--- src/rtl/pc_unit_pkg.sv ---
// Shared types for the program-counter unit: redirect-source encodings
// and next-PC source selection. Default `PC_WIDTH is 32 when not supplied.
`ifndef PC_WIDTH
`define PC_WIDTH 32
`endif

package pc_unit_pkg;

    typedef enum logic [2:0] {
        SRC_HOLD = 3'd0,
        SRC_SEQ  = 3'd1,
        SRC_JMP  = 3'd2,
        SRC_BR   = 3'd3,
        SRC_TRAP = 3'd4
    } pc_src_e;

    // Fixed priority: trap > branch > jump > hold > sequential
    function automatic pc_src_e pick_src(
        input logic trap,
        input logic br,
        input logic jmp,
        input logic stall,
        input logic ready,
        input logic valid
    );
        if (trap)
            return SRC_TRAP;
        else if (br)
            return SRC_BR;
        else if (jmp)
            return SRC_JMP;
        else if (stall || !ready || !valid)
            return SRC_HOLD;
        else
            return SRC_SEQ;
    endfunction

    function automatic logic is_redirect(input pc_src_e src);
        return (src == SRC_TRAP) || (src == SRC_BR) || (src == SRC_JMP);
    endfunction

endpackage

--- src/rtl/pc_ras.sv ---
// Circular return-address stack; a push when full overwrites the oldest
// entry, and push+pop together replaces the top.
module pc_ras
    import pc_unit_pkg::*;
#(
    parameter int DEPTH = 4,
    parameter int W     = 32
) (
    input  logic         clk,
    input  logic         rst,
    input  logic         push,
    input  logic         pop,
    input  logic [W-1:0] push_data,
    output logic [W-1:0] top,
    output logic         empty
);

    localparam int PTR_W = $clog2(DEPTH);
    localparam int CNT_W = $clog2(DEPTH + 1);

    logic [W-1:0]     mem_q [DEPTH];
    logic [PTR_W-1:0] ptr_q, ptr_d;
    logic [CNT_W-1:0] cnt_q, cnt_d;
    logic [PTR_W-1:0] waddr;
    logic             we;
    logic             pop_ok;

    assign empty  = (cnt_q == '0);
    assign pop_ok = pop && !empty;
    assign top    = mem_q[ptr_q - PTR_W'(1)];

    always_comb begin
        ptr_d = ptr_q;
        cnt_d = cnt_q;
        we    = 1'b0;
        waddr = ptr_q;
        if (push && pop_ok) begin
            we    = 1'b1;
            waddr = ptr_q - PTR_W'(1);
        end else if (push) begin
            we    = 1'b1;
            ptr_d = ptr_q + PTR_W'(1);
            if (cnt_q != CNT_W'(DEPTH))
                cnt_d = cnt_q + CNT_W'(1);
        end else if (pop_ok) begin
            ptr_d = ptr_q - PTR_W'(1);
            cnt_d = cnt_q - CNT_W'(1);
        end
    end

    always_ff @(posedge clk) begin
        if (rst) begin
            ptr_q <= '0;
            cnt_q <= '0;
        end else begin
            ptr_q <= ptr_d;
            cnt_q <= cnt_d;
        end
    end

    // Entries need no reset: they are unreadable until pushed
    always_ff @(posedge clk) begin
        if (we && !rst)
            mem_q[waddr] <= push_data;
    end

endmodule

--- src/rtl/pc_unit.sv ---
// Fetch program-counter generator with trap/branch/jump redirects and
// registered flush. Optional return-address stack under PC_RAS_EN.
module pc_unit
    import pc_unit_pkg::*;
#(
    parameter int                  PC_WIDTH  = `PC_WIDTH,
    parameter int                  PC_STEP   = 1,
    parameter logic [PC_WIDTH-1:0] RESET_VEC = '0,
    parameter int                  RAS_DEPTH = 4
) (
    input  logic                clk,
    input  logic                rst,
    input  logic                stall,
    input  logic                fetch_ready,
    input  logic                trap_req,
    input  logic [PC_WIDTH-1:0] trap_vec,
    input  logic                br_taken,
    input  logic [PC_WIDTH-1:0] br_target,
    input  logic                jmp_req,
    input  logic [PC_WIDTH-1:0] jmp_target,
    input  logic                call_req,
    input  logic                ret_req,
    output logic [PC_WIDTH-1:0] pc,
    output logic                pc_valid,
    output logic                flush
);

    localparam logic [PC_WIDTH-1:0] STEP = PC_WIDTH'(PC_STEP);

    if (RAS_DEPTH < 2 || (RAS_DEPTH & (RAS_DEPTH - 1)) != 0) begin : g_bad_depth
        $error("RAS_DEPTH must be a power of two >= 2");
    end

    logic [PC_WIDTH-1:0] pc_q, pc_d;
    logic                valid_q;
    logic                flush_q, flush_d;
    logic [PC_WIDTH-1:0] seq_pc;
    logic [PC_WIDTH-1:0] jmp_dst;
    pc_src_e             src;

    assign seq_pc = pc_q + STEP;
    assign src    = pick_src(trap_req, br_taken, jmp_req,
                             stall, fetch_ready, valid_q);

`ifdef PC_RAS_EN
    logic                jmp_wins;
    logic [PC_WIDTH-1:0] ras_top;
    logic                ras_empty;

    assign jmp_wins = jmp_req && !br_taken && !trap_req;

    pc_ras #(
        .DEPTH(RAS_DEPTH),
        .W    (PC_WIDTH)
    ) u_ras (
        .clk      (clk),
        .rst      (rst),
        .push     (jmp_wins && call_req),
        .pop      (jmp_wins && ret_req),
        .push_data(seq_pc),
        .top      (ras_top),
        .empty    (ras_empty)
    );

    assign jmp_dst = (ret_req && !ras_empty) ? ras_top : jmp_target;
`else
    logic unused_ras_reqs;
    assign unused_ras_reqs = call_req ^ ret_req;
    assign jmp_dst         = jmp_target;
`endif

    always_comb begin
        pc_d    = pc_q;
        flush_d = is_redirect(src);
        unique case (src)
            SRC_TRAP: pc_d = trap_vec;
            SRC_BR:   pc_d = br_target;
            SRC_JMP:  pc_d = jmp_dst;
            SRC_SEQ:  pc_d = seq_pc;
            default:  pc_d = pc_q;
        endcase
    end

    always_ff @(posedge clk) begin
        if (rst) begin
            pc_q    <= RESET_VEC;
            valid_q <= 1'b0;
            flush_q <= 1'b0;
        end else begin
            pc_q    <= pc_d;
            valid_q <= 1'b1;
            flush_q <= flush_d;
        end
    end

    assign pc       = pc_q;
    assign pc_valid = valid_q;
    assign flush    = flush_q;

endmodule
--- config.mk ---
export PLATFORM = asap7
export DESIGN_NAME = pc_unit
export DESIGN_NICKNAME = d
export VERILOG_FILES = /design/src/rtl/pc_unit_pkg.sv /design/src/rtl/pc_ras.sv /design/src/rtl/pc_unit.sv
export SDC_FILE = /design/constraint.sdc
export NUM_CORES = 1
export LEC_CHECK = 0
export ABC_AREA = 0
export BUFFER_PORTS_ARGS = -buffer_cell BUFx3_ASAP7_75t_R
export CAP_MARGIN = 20
export CORE_ASPECT_RATIO = 1.1
export CORE_MARGIN = 1
export CORE_UTILIZATION = 45
export CORNER = BC
export CTS_CLUSTER_DIAMETER = 25
export DETAILED_ROUTE_END_ITERATION = 8
export HOLD_SLACK_MARGIN = 6.0
export PLACE_DENSITY = 0.79
export SYNTH_ARGS = -nofsm -noshare
export SYNTH_HDL_FRONTEND = slang
export SYNTH_SLANG_ARGS = --single-unit
--- constraint.sdc ---
# times in ps, capacitances in fF
create_clock -name clk -period 220 [get_ports clk]
set_input_delay 22 -clock clk [delete_from_list [all_inputs] [get_ports clk]]
set_output_delay 22 -clock clk [all_outputs]
set_load 1 [all_outputs]
* Word-level counts from Yosys, hierarchy flattened *
Cells that the tools add are included.

cells by class
  $add $sub $neg = 1
  eq/ne operators = 4
  mux-type cells = 6
  reductions and logical operators = 7

operators by type and width
  cell                                                                    count
  32-bit case mux with 4 select lines                                     1
  32-bit by 1-bit adder with 32-bit output (second input constant)        1
  3-bit by 2-bit equality test with 1-bit output (second input constant)  2
  1-bit logical OR                                                        4
  2-bit 2-to-1 mux                                                        2
  4-bit nonzero test                                                      1
  3-bit by 1-bit equality test with 1-bit output (second input constant)  1
  3-bit equality test (second input constant)                             1
  3-bit 2-to-1 mux                                                        1
  1-bit logical NOT                                                       2
  1-bit 2-to-1 mux                                                        2

storage, ports and cells
  register bits after elaboration = 34
  input bits = 105
  output and inout bits = 34
  word-level logic and storage cells = 21

* Logic depth before layout (Yosys ltp) *
Gate-level depths: netlist (run 1).

  depth after elaboration = 10
  gate-level depth with buffers = 9
  mapped depth without buffers = 6

* Least setup slack after synthesis (run 1) *
OpenSTA, ideal clock, no wires.

  path kind = register -> register
  from = register pc_q[3] (netlist: pc[3])
  to = register pc_q[25] (netlist: pc[25])
  setup time = 10.1 ps
  data arrival time = 229.5 ps
  required time = 209.9 ps
  slack = -19.6 ps
  cell stages (with the launch flop) = 10
  buffers on the path = 3
  period minus slack after synthesis = 239.6 ps
  cells stage by stage = DFFHQNx1 -> OR5x1 -> BUFx6f -> OR3x1 -> BUFx6f -> OR3x1 -> BUFx6f -> OR4x1 -> AND3x1 -> OA211x2

on the way
  cells in the longest elaborated chain, start to end = 2

RTL lines
  item                                      RTL line       RTL
  start, declared                           pc_unit.sv:34  logic [PC_WIDTH-1:0] pc_q, pc_d;
  start signal, assigned                    pc_unit.sv:90  pc_q <= pc_d;
  32-bit by 1-bit adder with 32-bit output  pc_unit.sv:41  assign seq_pc = pc_q + STEP;
  32-bit case mux with 4 select lines       pc_unit.sv:75  unique case (src)

Every way passes these cells.
A chain may end at the register's enable or synchronous reset.

* Worst setup path after layout (run 1) *
  from = register pc_q[11] (netlist: pc[11])
  to = register pc_q[25] (netlist: pc[25])

Same word-level chain as after synthesis.

==> run summary, run 1 <==
antenna viol nets, final: 0
most frequent cell after synthesis: INVx1
clock tree sinks: 34
total power per unit cell area: 11400 nW/um^2
setup repair after global routing missed its margin: false
Worst Clk Skew: 2.78 ps
Initial Util: 46.8%
internal power: 0.000447 W
crit end category: flop
Clock Latency Late Sink: 38 ps
router iterations before antenna repair: 4
Worst Max-Slew Pin Slew: 77.5 ps
Bufs and invs on worst path: 1
TritonCTS clock tree: built
DRC violations left: 0
clock-pin slew on the worst setup and hold paths: 23 ps
Final min period: 216 ps
RD Place Congestion: 0.580
clock buffer depth: 2
Yosys top cell by area: DFFHQNx1
max-slew violation count: 0
die span in y: 11.8 um
fin crit share: 98.0%
Seq/Total Area, Yosys: 25.3%
Setup WS post-layout: 4.39 ps
nets@finish: 598
Psw: 0.000187 W
synthesis-to-layout area growth: 41.5%
Mapped Cells: 332
CTS Root Cell: BUFx2
DP Wirelength: 946 um
worst endpoint data arrival time: 246 ps
Max Fclk: 4640 MHz
Synth Flop Type: DFFHQNx1
Hold Path Cell Cnt: 3
Fin Setup TNS: 0 ps
Post-Synthesis Net Count: 437
Slew headroom: 75.8%
synth top area cells: DFFHQNx1 (25%), OA21x2 (7.8%), OA211x2 (6.5%)
post-synth top area share: 25.3%
Async SR Flop Fraction: 0%
worst reg2reg path depth: 7
I/O Buffers: 136
post-synthesis cell area: 39.2 sq um
die area: 128 sq um
Synthesis Warnings: 1
Post-Place Setup Slack: -2.45 ps
Final Setup Violations: 0
Worst Path Required: 251 ps
sequential cell area: 9.91 sq um
first-pass GRT wire length: 1.87 mm
critical path depth: 7
First DRT Iteration DRCs: 134
Yosys reg bits: 34
final hold viol count: 0
Slowest cell on crit path: DFFHQNx1
commonest cells in the netlist: INVx1 (44), DFFHQNx1 (34), OA21x2 (30), BUFx2 (25), OA211x2 (22)
crit-path leading delay family: simple AND/OR/NAND/NOR gates
CP Max Fanout: 4
CTS Buf Count: 5
Worst path max stage delay: 41 ps
vias per cell: 7.50
Peak VDD IR: 3410 uV
die width: 10.9 um
clock network power share: 18.8%
CP Cell Sequence: OR4x1 -> OR3x2 -> BUFx3 -> OR5x1 -> NAND2x1 -> AND3x1 -> OA211x2
gr usage total: 11.2%
Worst setup SP type: flop
Core Rows: 35
synthesized area per cell: 0.118 sq um
sw frac: 29.5%
diode count: 0
H-Tree Depth: 2
crit path kind: flop to flop
drt wl/cell: 2.13 um
Max Cap Violations: 0
post-synth cell types: 32
status: complete, no violations
power share of the combinational group: 39.4%
Post-Route WL: 1.20 mm
total grt overflow: 0
fillers: 462
Core ar.: 83.7 sq um
share of cells above drive strength 1: 56.0%
largest net degree at the start of global routing: 23
io pins: 139
Vias: 4221
Hold Path Class: primary input to flop
Leak Pwr: 35.5 nW
number of global-route vias before repair: 4047
sequential share of power: 41.8%
area occupied by multi-input gates: 25.0 sq um
## worst min-delay path, cell delays in order
cell and delay (ps):
BUFx3 10, AO221x1 17, AND3x1 11
## power by group through the flow
stage / combinational, W / clock (W) / sequential [W]
finish: 0.000250 / 0.000120 / 0.000265
global route: 0.000259 / 0.000126 / 0.000266
CTS: 0.000250 / 0.000119 / 0.000265
detailed placement: 0.000248 / 0 / 0.000274
global placement: 0.000246 / 0 / 0.000274
floorplan: 0.000128 / 0 / 0.000277
## cell families (layout without fill, tap and decap cells)
family | count (synthesis) | after routing | synth area share (%)
buffers and inverters | 73 | 234 | 10.9
flip-flops | 34 | 34 | 25.3
XOR/XNOR | 2 | 2 | 0.818
AND/OR/NAND/NOR | 86 | 86 | 20.6
AO/OA/AOI/OAI | 137 | 137 | 42.4
## layout make-up
class                   instances  share of cell area, %
clock buffers                   7                  0.920
well taps                      70                   3.68
repair buffers                183                   29.0
multi-input cells             225                   45.1
inverters                      44                   3.47
flip-flops and latches         34                   17.9
## through the flow
step	hold slack (ps)	instances	util (%)	total power (W)	instance area (sq um)
5_1_grt	7.28	563	66.3	0.000652	55.5
6_report	9.55	563	66.3	0.000635	55.5
4_1_cts	8.98	562	66.2	0.000634	55.4
3_5_place_dp	33.0	552	65.3	0.000522	54.7
3_3_place_gp	32.9	552	65.3	0.000520	54.7
2_1_floorplan	16.7	332	-	0.000406	39.2
## per-layer routing
layer | vias up | wire (um) | global-route usage (%)
M6 | 0 | 0 | 0
M3 | 399 | 575 | 23.4
M1 | 1592 | - | -
M4 | 76 | 164 | 4.08
M5 | 0 | 68 | 4.15
M7 | - | 0 | 0
M2 | 2154 | 393 | 22.9
## flip-flops by register name (all words and copies together), names as in the netlist
register  cells
pc           32
flush         1
pc_valid      1
## worst paths after layout
kind	start	to	slack, ps
max	pc[11]	pc[25]	4
max reg2reg	pc[11]	pc[25]	4
min reg2reg	pc[31]	pc[31]	54
min	trap_vec[11]	pc[11]	10
## cells in the final DEF (no fill, tap or decap)
master and count:
AND4x1 2, BUFx3 178, OR4x2 2, NAND2x1 14
AO221x1 14, BUFx6f 2, AOI221x1 2, OA21x2 30
OR3x1 13, OR2x2 4, INVx1 44, NOR2x1 10
OR3x2 4, AO222x2 14, OA31x2 2, OR4x1 11
AND3x1 14, OR5x1 4, AND5x1 1, AOI211x1 1
XNOR2x2 2, AO22x1 2, OA211x2 22, AO32x1 17
BUFx2 10, OAI21x1 9, OR2x4 1, AO21x1 21
NOR3x1 1, AOI21x1 3, AND2x2 5, DFFHQNx1 34
## what timing repair did
item | in CTS | in global routing
setup buffers | 0 | 1
setup endpoints to repair | 0 | 4
hold buffers | 3 | 0
resized for setup | 0 | 1
endpoints found under the hold margin | 4 | 0
Note: power is estimated with default switching activity, not from simulation.
==> run 2: changes to the inputs <==
Settings changed: ABC_AREA 0 to 1, CORE_UTILIZATION 45 to 47, PLACE_DENSITY 0.79 to 0.78.
==> run 2 against run 1 <==
Cell area increased by 21%. Clock power increased by 53%. Wire length increased by 12%. Non-clock buffer count increased by 14. Via count increased by 9.8%. First-iteration DRC count decreased by 61%. Total power increased by 16%. Worst hold slack got worse by 3.1 ps. Critical path type unchanged.
==> run summary, run 2 <==
Peak VDD IR: 4330 uV (was 3410 uV)
post-synth top area share: 20.1% (was 25.3%)
Async SR Flop Fraction: 0% (unchanged)
synthesized area per cell: 0.111 sq um (was 0.118 sq um)
First DRT Iteration DRCs: 52 (was 134)
I/O Buffers: 136 (unchanged)
WL M2: 483 um (was 393 um)
RD Place Congestion: 0.582 (was 0.580)
Worst path max stage delay: 50 ps (was 41 ps)
Slew headroom: 72.9% (was 75.8%)
crit path kind: flop to flop (unchanged)
clock buffer depth: 2 (unchanged)
io pins: 139 (unchanged)
commonest cells in the netlist: NOR2x1 (64), NAND2x1 (61), AOI21x1 (50), INVx1 (46), AO21x1 (43) (was INVx1 (44), DFFHQNx1 (34), OA21x2 (30), BUFx2 (25), OA211x2 (22))
vias per cell: 6.58 (was 7.50)
Max Cap Violations: 0 (unchanged)
commonest non-fill, non-tap cell in the layout: BUFx3 (unchanged)
number of global-route vias before repair: 4576 (was 4047)
Hold Path Cell Cnt: 4 (was 3)
Fin Setup TNS: 0 ps (unchanged)
Final Setup Violations: 0 (unchanged)
r2r startpoint: pc[5] (was pc[11])
worst reg2reg path depth: 10 (was 7)
H-Tree Depth: 2 (unchanged)
Mapped Cells: 444 (was 332)
crit-path leading delay family: simple AND/OR/NAND/NOR gates (unchanged)
most frequent cell after synthesis: NOR2x1 (was INVx1)
Post-Route WL: 1.35 mm (was 1.20 mm)
TritonCTS clock tree: built (unchanged)
Core Rows: 39 (was 35)
nets@finish: 731 (was 598)
crit end category: flop (unchanged)
Max Fclk: 4670 MHz (was 4640 MHz)
Hold Path Class: primary input to flop (unchanged)
diode count: 0 (unchanged)
post-synthesis cell area: 49.4 sq um (was 39.2 sq um)
Worst Clk Skew: 2.98 ps (was 2.78 ps)
clock tree sinks: 34 (unchanged)
Seq/Total Area, Yosys: 20.1% (was 25.3%)
DRC violations left: 0 (unchanged)
CTS Root Cell: BUFx2 (unchanged)
Final min period: 214 ps (was 216 ps)
hold endpoint: pc[22] (was pc[11])
synthesis-to-layout area growth: 35.3% (was 41.5%)
die width: 11.8 um (was 10.9 um)
Worst setup SP type: flop (unchanged)
worst endpoint data arrival time: 246 ps (about the same)
die area: 150 sq um (was 128 sq um)
Worst Path Required: 252 ps (was 251 ps)
M3 Wirelength: 660 um (was 575 um)
HP Start: br_target[22] (was trap_vec[11])
max-slew violation count: 0 (unchanged)
Core ar.: 102 sq um (was 83.7 sq um)
total grt overflow: 0 (unchanged)
Leak Pwr: 39.0 nW (was 35.5 nW)
Hold WS: 6.43 ps (was 9.55 ps)
Vias: 4636 (was 4221)
FF-to-FF setup slack: 6 ps (was 4 ps)
synth top area cells: DFFHQNx1 (20%), AOI21x1 (12%), NOR2x1 (11%) (was DFFHQNx1 (25%), OA21x2 (7.8%), OA211x2 (6.5%))
share of cells above drive strength 1: 41.3% (was 56.0%)
first-pass GRT wire length: 2.13 mm (was 1.87 mm)
final hold viol count: 0 (unchanged)
Slowest cell on crit path: DFFHQNx1 (unchanged)
Clock Latency Late Sink: 40 ps (was 38 ps)
DP Wirelength: 1.05 mm (was 946 um)
CP Max Fanout: 7 (was 4)
fin crit share: 97.3% (was 98.0%)
WL M4: 144 um (was 164 um)
Initial Util: 48.3% (was 46.8%)
status: complete, no violations (unchanged)
total power per unit cell area: 11000 nW/um^2 (was 11400 nW/um^2)
CTS Buf Count: 5 (unchanged)
antenna viol nets, final: 0 (unchanged)
Worst Max-Slew Pin Slew: 86.9 ps (was 77.5 ps)
Post-Synthesis Net Count: 549 (was 437)
Synthesis Warnings: 1 (unchanged)
Bufs and invs on worst path: 2 (was 1)
r2r endpoint: pc[20] (was pc[25])
die span in y: 12.8 um (was 11.8 um)
clock-pin slew on the worst setup and hold paths: 26 ps (was 23 ps)
gr usage total: 10.9% (was 11.2%)
largest net degree at the start of global routing: 37 (was 23)
Yosys reg bits: 34 (unchanged)
drt wl/cell: 1.92 um (was 2.13 um)
most frequent cells in the layout: BUFx3 (151), NOR2x1 (63), NAND2x1 (61) (was BUFx3 (178), INVx1 (44), DFFHQNx1 (34))
Yosys top cell by area: DFFHQNx1 (unchanged)
Largest register FFs: 32 (unchanged)
CP Cell Sequence: NOR2x1 -> NAND2x1 -> NOR2x2 -> NAND2x2 -> INVx2 -> NAND2x1 -> XOR2x2 -> AOI21x1 -> AOI21x1 -> BUFx2 (was OR4x1 -> OR3x2 -> BUFx3 -> OR5x1 -> NAND2x1 -> AND3x1 -> OA211x2)
post-synth cell types: 34 (was 32)
router iterations before antenna repair: 4 (unchanged)
Synth Flop Type: DFFHQNx1 (unchanged)
[run 2: layout make-up]
| cell class | count | area [sq um] |
|---|---|---|
| clock inverters | 1 | 0.0729 |
| well taps | 78 | 2.27 |
| fillers | 582 | 35.5 |
| inverters | 53 | 2.49 |
| flip-flops and latches | 34 | 9.94 |
| multi-input cells | 335 | 34.7 |
| clock buffers | 7 | 0.831 |
| repair buffers | 197 | 16.6 |
[run 2: how the worst max path moves through the flow]
stage / to / slack [ps] / start / depth (start not counted)
2_1_floorplan: pc[20] / 27 / pc[0] / 9
4_1_cts: pc[20] / 5 / pc[4] / 10
3_5_place_dp: pc[20] / 16 / pc[4] / 9
5_1_grt: pc[20] / -0.7 / pc[5] / 10
6_report: pc[20] / 6 / pc[5] / 10
3_3_place_gp: pc[20] / 19 / pc[4] / 9
[run 2: cell families (layout without fill, tap and decap cells)]
family | count (synthesis) | count (layout) | synth area share (%)
compound gates | 173 | 173 | 39.4
simple gates | 159 | 159 | 29.7
buf+inv | 75 | 258 | 9.83
flops | 34 | 34 | 20.1
xor+xnor | 3 | 3 | 1.00
[run 2: per-layer routing]
metal  vias to the layer above  share of wire (%)  global-route usage, %
M1                        1871                  -                      -
M2                        2401                 36                   23.8
M3                         296                 49                   22.7
M4                          66                 11                   3.44
M5                           2                4.3                   3.18
M6                           0               0.30                      0
M7                           -                  0                      0
[run 2: worst register-to-register path, stage by stage, from the launching register on]
cell      delay (ps)
DFFHQNx1          50
NOR2x1            19
NAND2x1           18
NOR2x2            20
NAND2x2           20
INVx2              9
NAND2x1           13
XOR2x2            28
AOI21x1            8
AOI21x1           10
BUFx2             14
[run 2: per-stage QoR]
| step | util, % | instance area, sq um | setup WS [ps] | power, W | instances |
|---|---|---|---|---|---|
| floorplan | - | 49.4 | 26.6 | 0.000438 | 444 |
| global placement | 60.8 | 62.2 | 18.5 | 0.000534 | 647 |
| detailed placement | 60.8 | 62.2 | 16.0 | 0.000537 | 647 |
| CTS | 64.6 | 66.1 | 4.78 | 0.000733 | 697 |
| global route | 65.3 | 66.9 | -0.675 | 0.000760 | 705 |
| finish | 65.3 | 66.9 | 6.00 | 0.000739 | 705 |
[run 2: where the power goes]
group / leakage (nW) / internal (W) / total (W) / switching, W
Combinational: 32.7 / 0.000152 / 0.000274 / 0.000123
Sequential: 5.52 / 0.000253 / 0.000280 / 0.0000275
Clock: 0.723 / 0.0000946 / 0.000184 / 0.0000893
[run 2: what timing repair did]
| item | in CTS | in global routing |
|---|---|---|
| hold endpoints to repair | 20 | 4 |
| hold buffers | 42 | 4 |
| setup endpoints to repair | 0 | 2 |
| gates resized for setup | 0 | 3 |
| setup buffers | 0 | 4 |
==> run 3: changes to the inputs <==
Settings changed: CAP_MARGIN 20 to not set, CELL_PAD_IN_SITES_DETAIL_PLACEMENT set to 1, CELL_PAD_IN_SITES_GLOBAL_PLACEMENT set to 2, CORE_UTILIZATION 47 to 27, MAX_ROUTING_LAYER set to M5, PLACE_DENSITY 0.78 to 0.77.
==> run 3 against run 2 <==
Sequential cell count is the same. Utilization shrank 27 points. Sequential share of layout area shrank 0.59 points. Fmax grew 1.8%. Count of clock-buffer cells in the layout grew 1. Critical endpoint unchanged. Critical path depth is the same.
==> run summary, run 3 (synthesis results as in run 2) <==
fin crit share: 95.5% (was 97.3%)
Final Setup Violations: 0 (unchanged)
Hold Path Class: primary input to flop (unchanged)
nets@finish: 755 (was 731)
Worst Path Required: 256 ps (was 252 ps)
number of global-route vias before repair: 4981 (was 4576)
drt wl/cell: 2.11 um (was 1.92 um)
CTS Root Cell: BUFx4 (was BUFx2)
final hold viol count: 0 (unchanged)
Worst Max-Slew Pin Slew: 92.9 ps (was 86.9 ps)
clock buffer depth: 2 (unchanged)
Finished Layout Cells: 755 (was 705)
RD Place Congestion: 0.601 (was 0.582)
Worst setup SP type: flop (unchanged)
Psw: 0.000247 W (was 0.000240 W)
Slew headroom: 71.0% (was 72.9%)
Core Util, Final: 38.7% (was 65.3%)
Max Fclk: 4760 MHz (was 4670 MHz)
share of cells above drive strength 1: 43.6% (was 41.3%)
Core Rows: 52 (was 39)
Bufs and invs on worst path: 2 (unchanged)
first-pass GRT wire length: 2.47 mm (was 2.13 mm)
synthesis-to-layout area growth: 41.4% (was 35.3%)
sequential share of power: 34.6% (was 38.0%)
crit path kind: flop to flop (unchanged)
die width: 14.9 um (was 11.8 um)
Max Cap Violations: 0 (unchanged)
Vias: 4789 (was 4636)
placed insts: 675 (was 647)
status: complete, no violations (unchanged)
clock network power share: 30.5% (was 24.9%)
commonest non-fill, non-tap cell in the layout: BUFx3 (unchanged)
most frequent cells in the layout: BUFx3 (149), BUFx2 (70), NOR2x1 (64) (was BUFx3 (151), NOR2x1 (63), NAND2x1 (61))
io pins: 139 (unchanged)
TritonCTS clock tree: built (unchanged)
router iterations before antenna repair: 3 (was 4)
CTS Buf Count: 5 (unchanged)
total power per unit cell area: 11700 nW/um^2 (was 11000 nW/um^2)
Worst path max stage delay: 51 ps (was 50 ps)
power share of the combinational group: 35.0% (was 37.1%)
die span in y: 16.2 um (was 12.8 um)
Leak Pwr: 40.7 nW (was 39.0 nW)
crit-path leading delay family: simple AND/OR/NAND/NOR gates (unchanged)
total grt overflow: 0 (unchanged)
Peak VDD IR: 3540 uV (was 4330 uV)
die area: 241 sq um (was 150 sq um)
sw frac: 30.2% (was 32.4%)
setup repair after global routing missed its margin: false
gr usage total: 10.5% (was 10.9%)
Final min period: 210 ps (was 214 ps)
Worst Clk Skew: 2.32 ps (was 2.98 ps)
vias per cell: 6.34 (was 6.58)
Hold Path Cell Cnt: 4 (unchanged)
Core ar.: 180 sq um (was 102 sq um)
antenna viol nets, final: 0 (unchanged)
clock-pin slew on the worst setup and hold paths: 17 ps (was 26 ps)
Clock Latency Late Sink: 43 ps (was 40 ps)
max-slew violation count: 0 (unchanged)
Post-Route WL: 1.59 mm (was 1.35 mm)
Fin Setup TNS: 0 ps (unchanged)
DP Wirelength: 1.25 mm (was 1.05 mm)
largest net degree at the start of global routing: 37 (unchanged)
First DRT Iteration DRCs: 68 (was 52)
Slowest cell on crit path: DFFHQNx2 (was DFFHQNx1)
crit end category: flop (unchanged)
critical path depth: 10 (unchanged)
DRC violations left: 0 (unchanged)
Largest register FFs: 32 (unchanged)
I/O Buffers: 136 (unchanged)
internal power: 0.000569 W (was 0.000499 W)
Initial Util: 27.4% (was 48.3%)
H-Tree Depth: 2 (unchanged)
CP Max Fanout: 7 (unchanged)
CP Cell Sequence: NOR2x1 -> NAND2x2 -> NOR2x2 -> NAND2x2 -> INVx2 -> NAND2x1 -> XOR2x2 -> AOI21x1 -> AOI21x1 -> BUFx2 (was NOR2x1 -> NAND2x1 -> NOR2x2 -> NAND2x2 -> INVx2 -> NAND2x1 -> XOR2x2 -> AOI21x1 -> AOI21x1 -> BUFx2)
worst reg2reg path depth: 10 (unchanged)
clock tree sinks: 34 (unchanged)
worst endpoint data arrival time: 246 ps (about the same)
diode count: 0 (unchanged)
[run 3: changes by cell type in the layout (fill, tap and decap cells not counted), sizes merged]
cell | before | now
BUF | 204 | 229
INV | 54 | 53
[run 3: final timing paths]
kind / startpoint / slack [ps] / to
max reg2reg: pc[3] / 10 / pc[20]
max: pc[3] / 10 / pc[20]
min: jmp_target[23] / 8 / pc[23]
min reg2reg: pc[11] / 58 / pc[11]
[run 3: area by class of cell]
| class | instances | area [sq um] |
|---|---|---|
| fillers | 1251 | 111 |
| multi-input cells | 335 | 34.6 |
| repair buffers | 221 | 18.4 |
| flip-flops and latches | 34 | 9.97 |
| well taps | 104 | 3.03 |
| inverters | 53 | 2.49 |
| clock buffers | 8 | 1.30 |
[run 3: what timing repair did]
action | in CTS | in global routing
hold buffers | 70 | 0
endpoints found under the hold margin | 32 | 0
setup endpoints to repair | 0 | 2
resized for setup | 0 | 4
setup buffers | 0 | 2
[run 3: power groups by stage]
stage / Clock (W) / Combinational (W) / Sequential [W]
6_report: 0.000248 / 0.000285 / 0.000282
5_1_grt: 0.000260 / 0.000299 / 0.000284
4_1_cts: 0.000252 / 0.000286 / 0.000282
3_5_place_dp: 0 / 0.000253 / 0.000290
3_3_place_gp: 0 / 0.000251 / 0.000289
2_1_floorplan: 0 / 0.000151 / 0.000287
[run 3: per-stage QoR]
| step | hold slack, ps | instance area (sq um) | power (W) | worst slack (ps) |
|---|---|---|---|---|
| 2_1_floorplan | 24.5 | 49.4 | 0.000438 | 26.6 |
| 3_3_place_gp | 37.2 | 63.2 | 0.000541 | 14.0 |
| 3_5_place_dp | 37.3 | 63.2 | 0.000543 | 10.7 |
| 4_1_cts | 6.64 | 69.6 | 0.000820 | 3.00 |
| 5_1_grt | 6.28 | 69.9 | 0.000843 | 2.48 |
| 6_report | 7.52 | 69.9 | 0.000816 | 9.80 |
[run 3: per-layer routing]
layer	GRT usage (%)	up-vias	wire length, um
M7	-	-	0
M6	-	0	0
M5	2.14	0	65
M4	2.60	64	113
M3	16.0	244	736
M2	18.3	2562	678
M1	-	1919	-
[run 3: tightest hold or removal path, cell delays in order]
cell      delay, ps
BUFx3            10
AOI22x1           5
AND2x2           14
AOI211x1         11
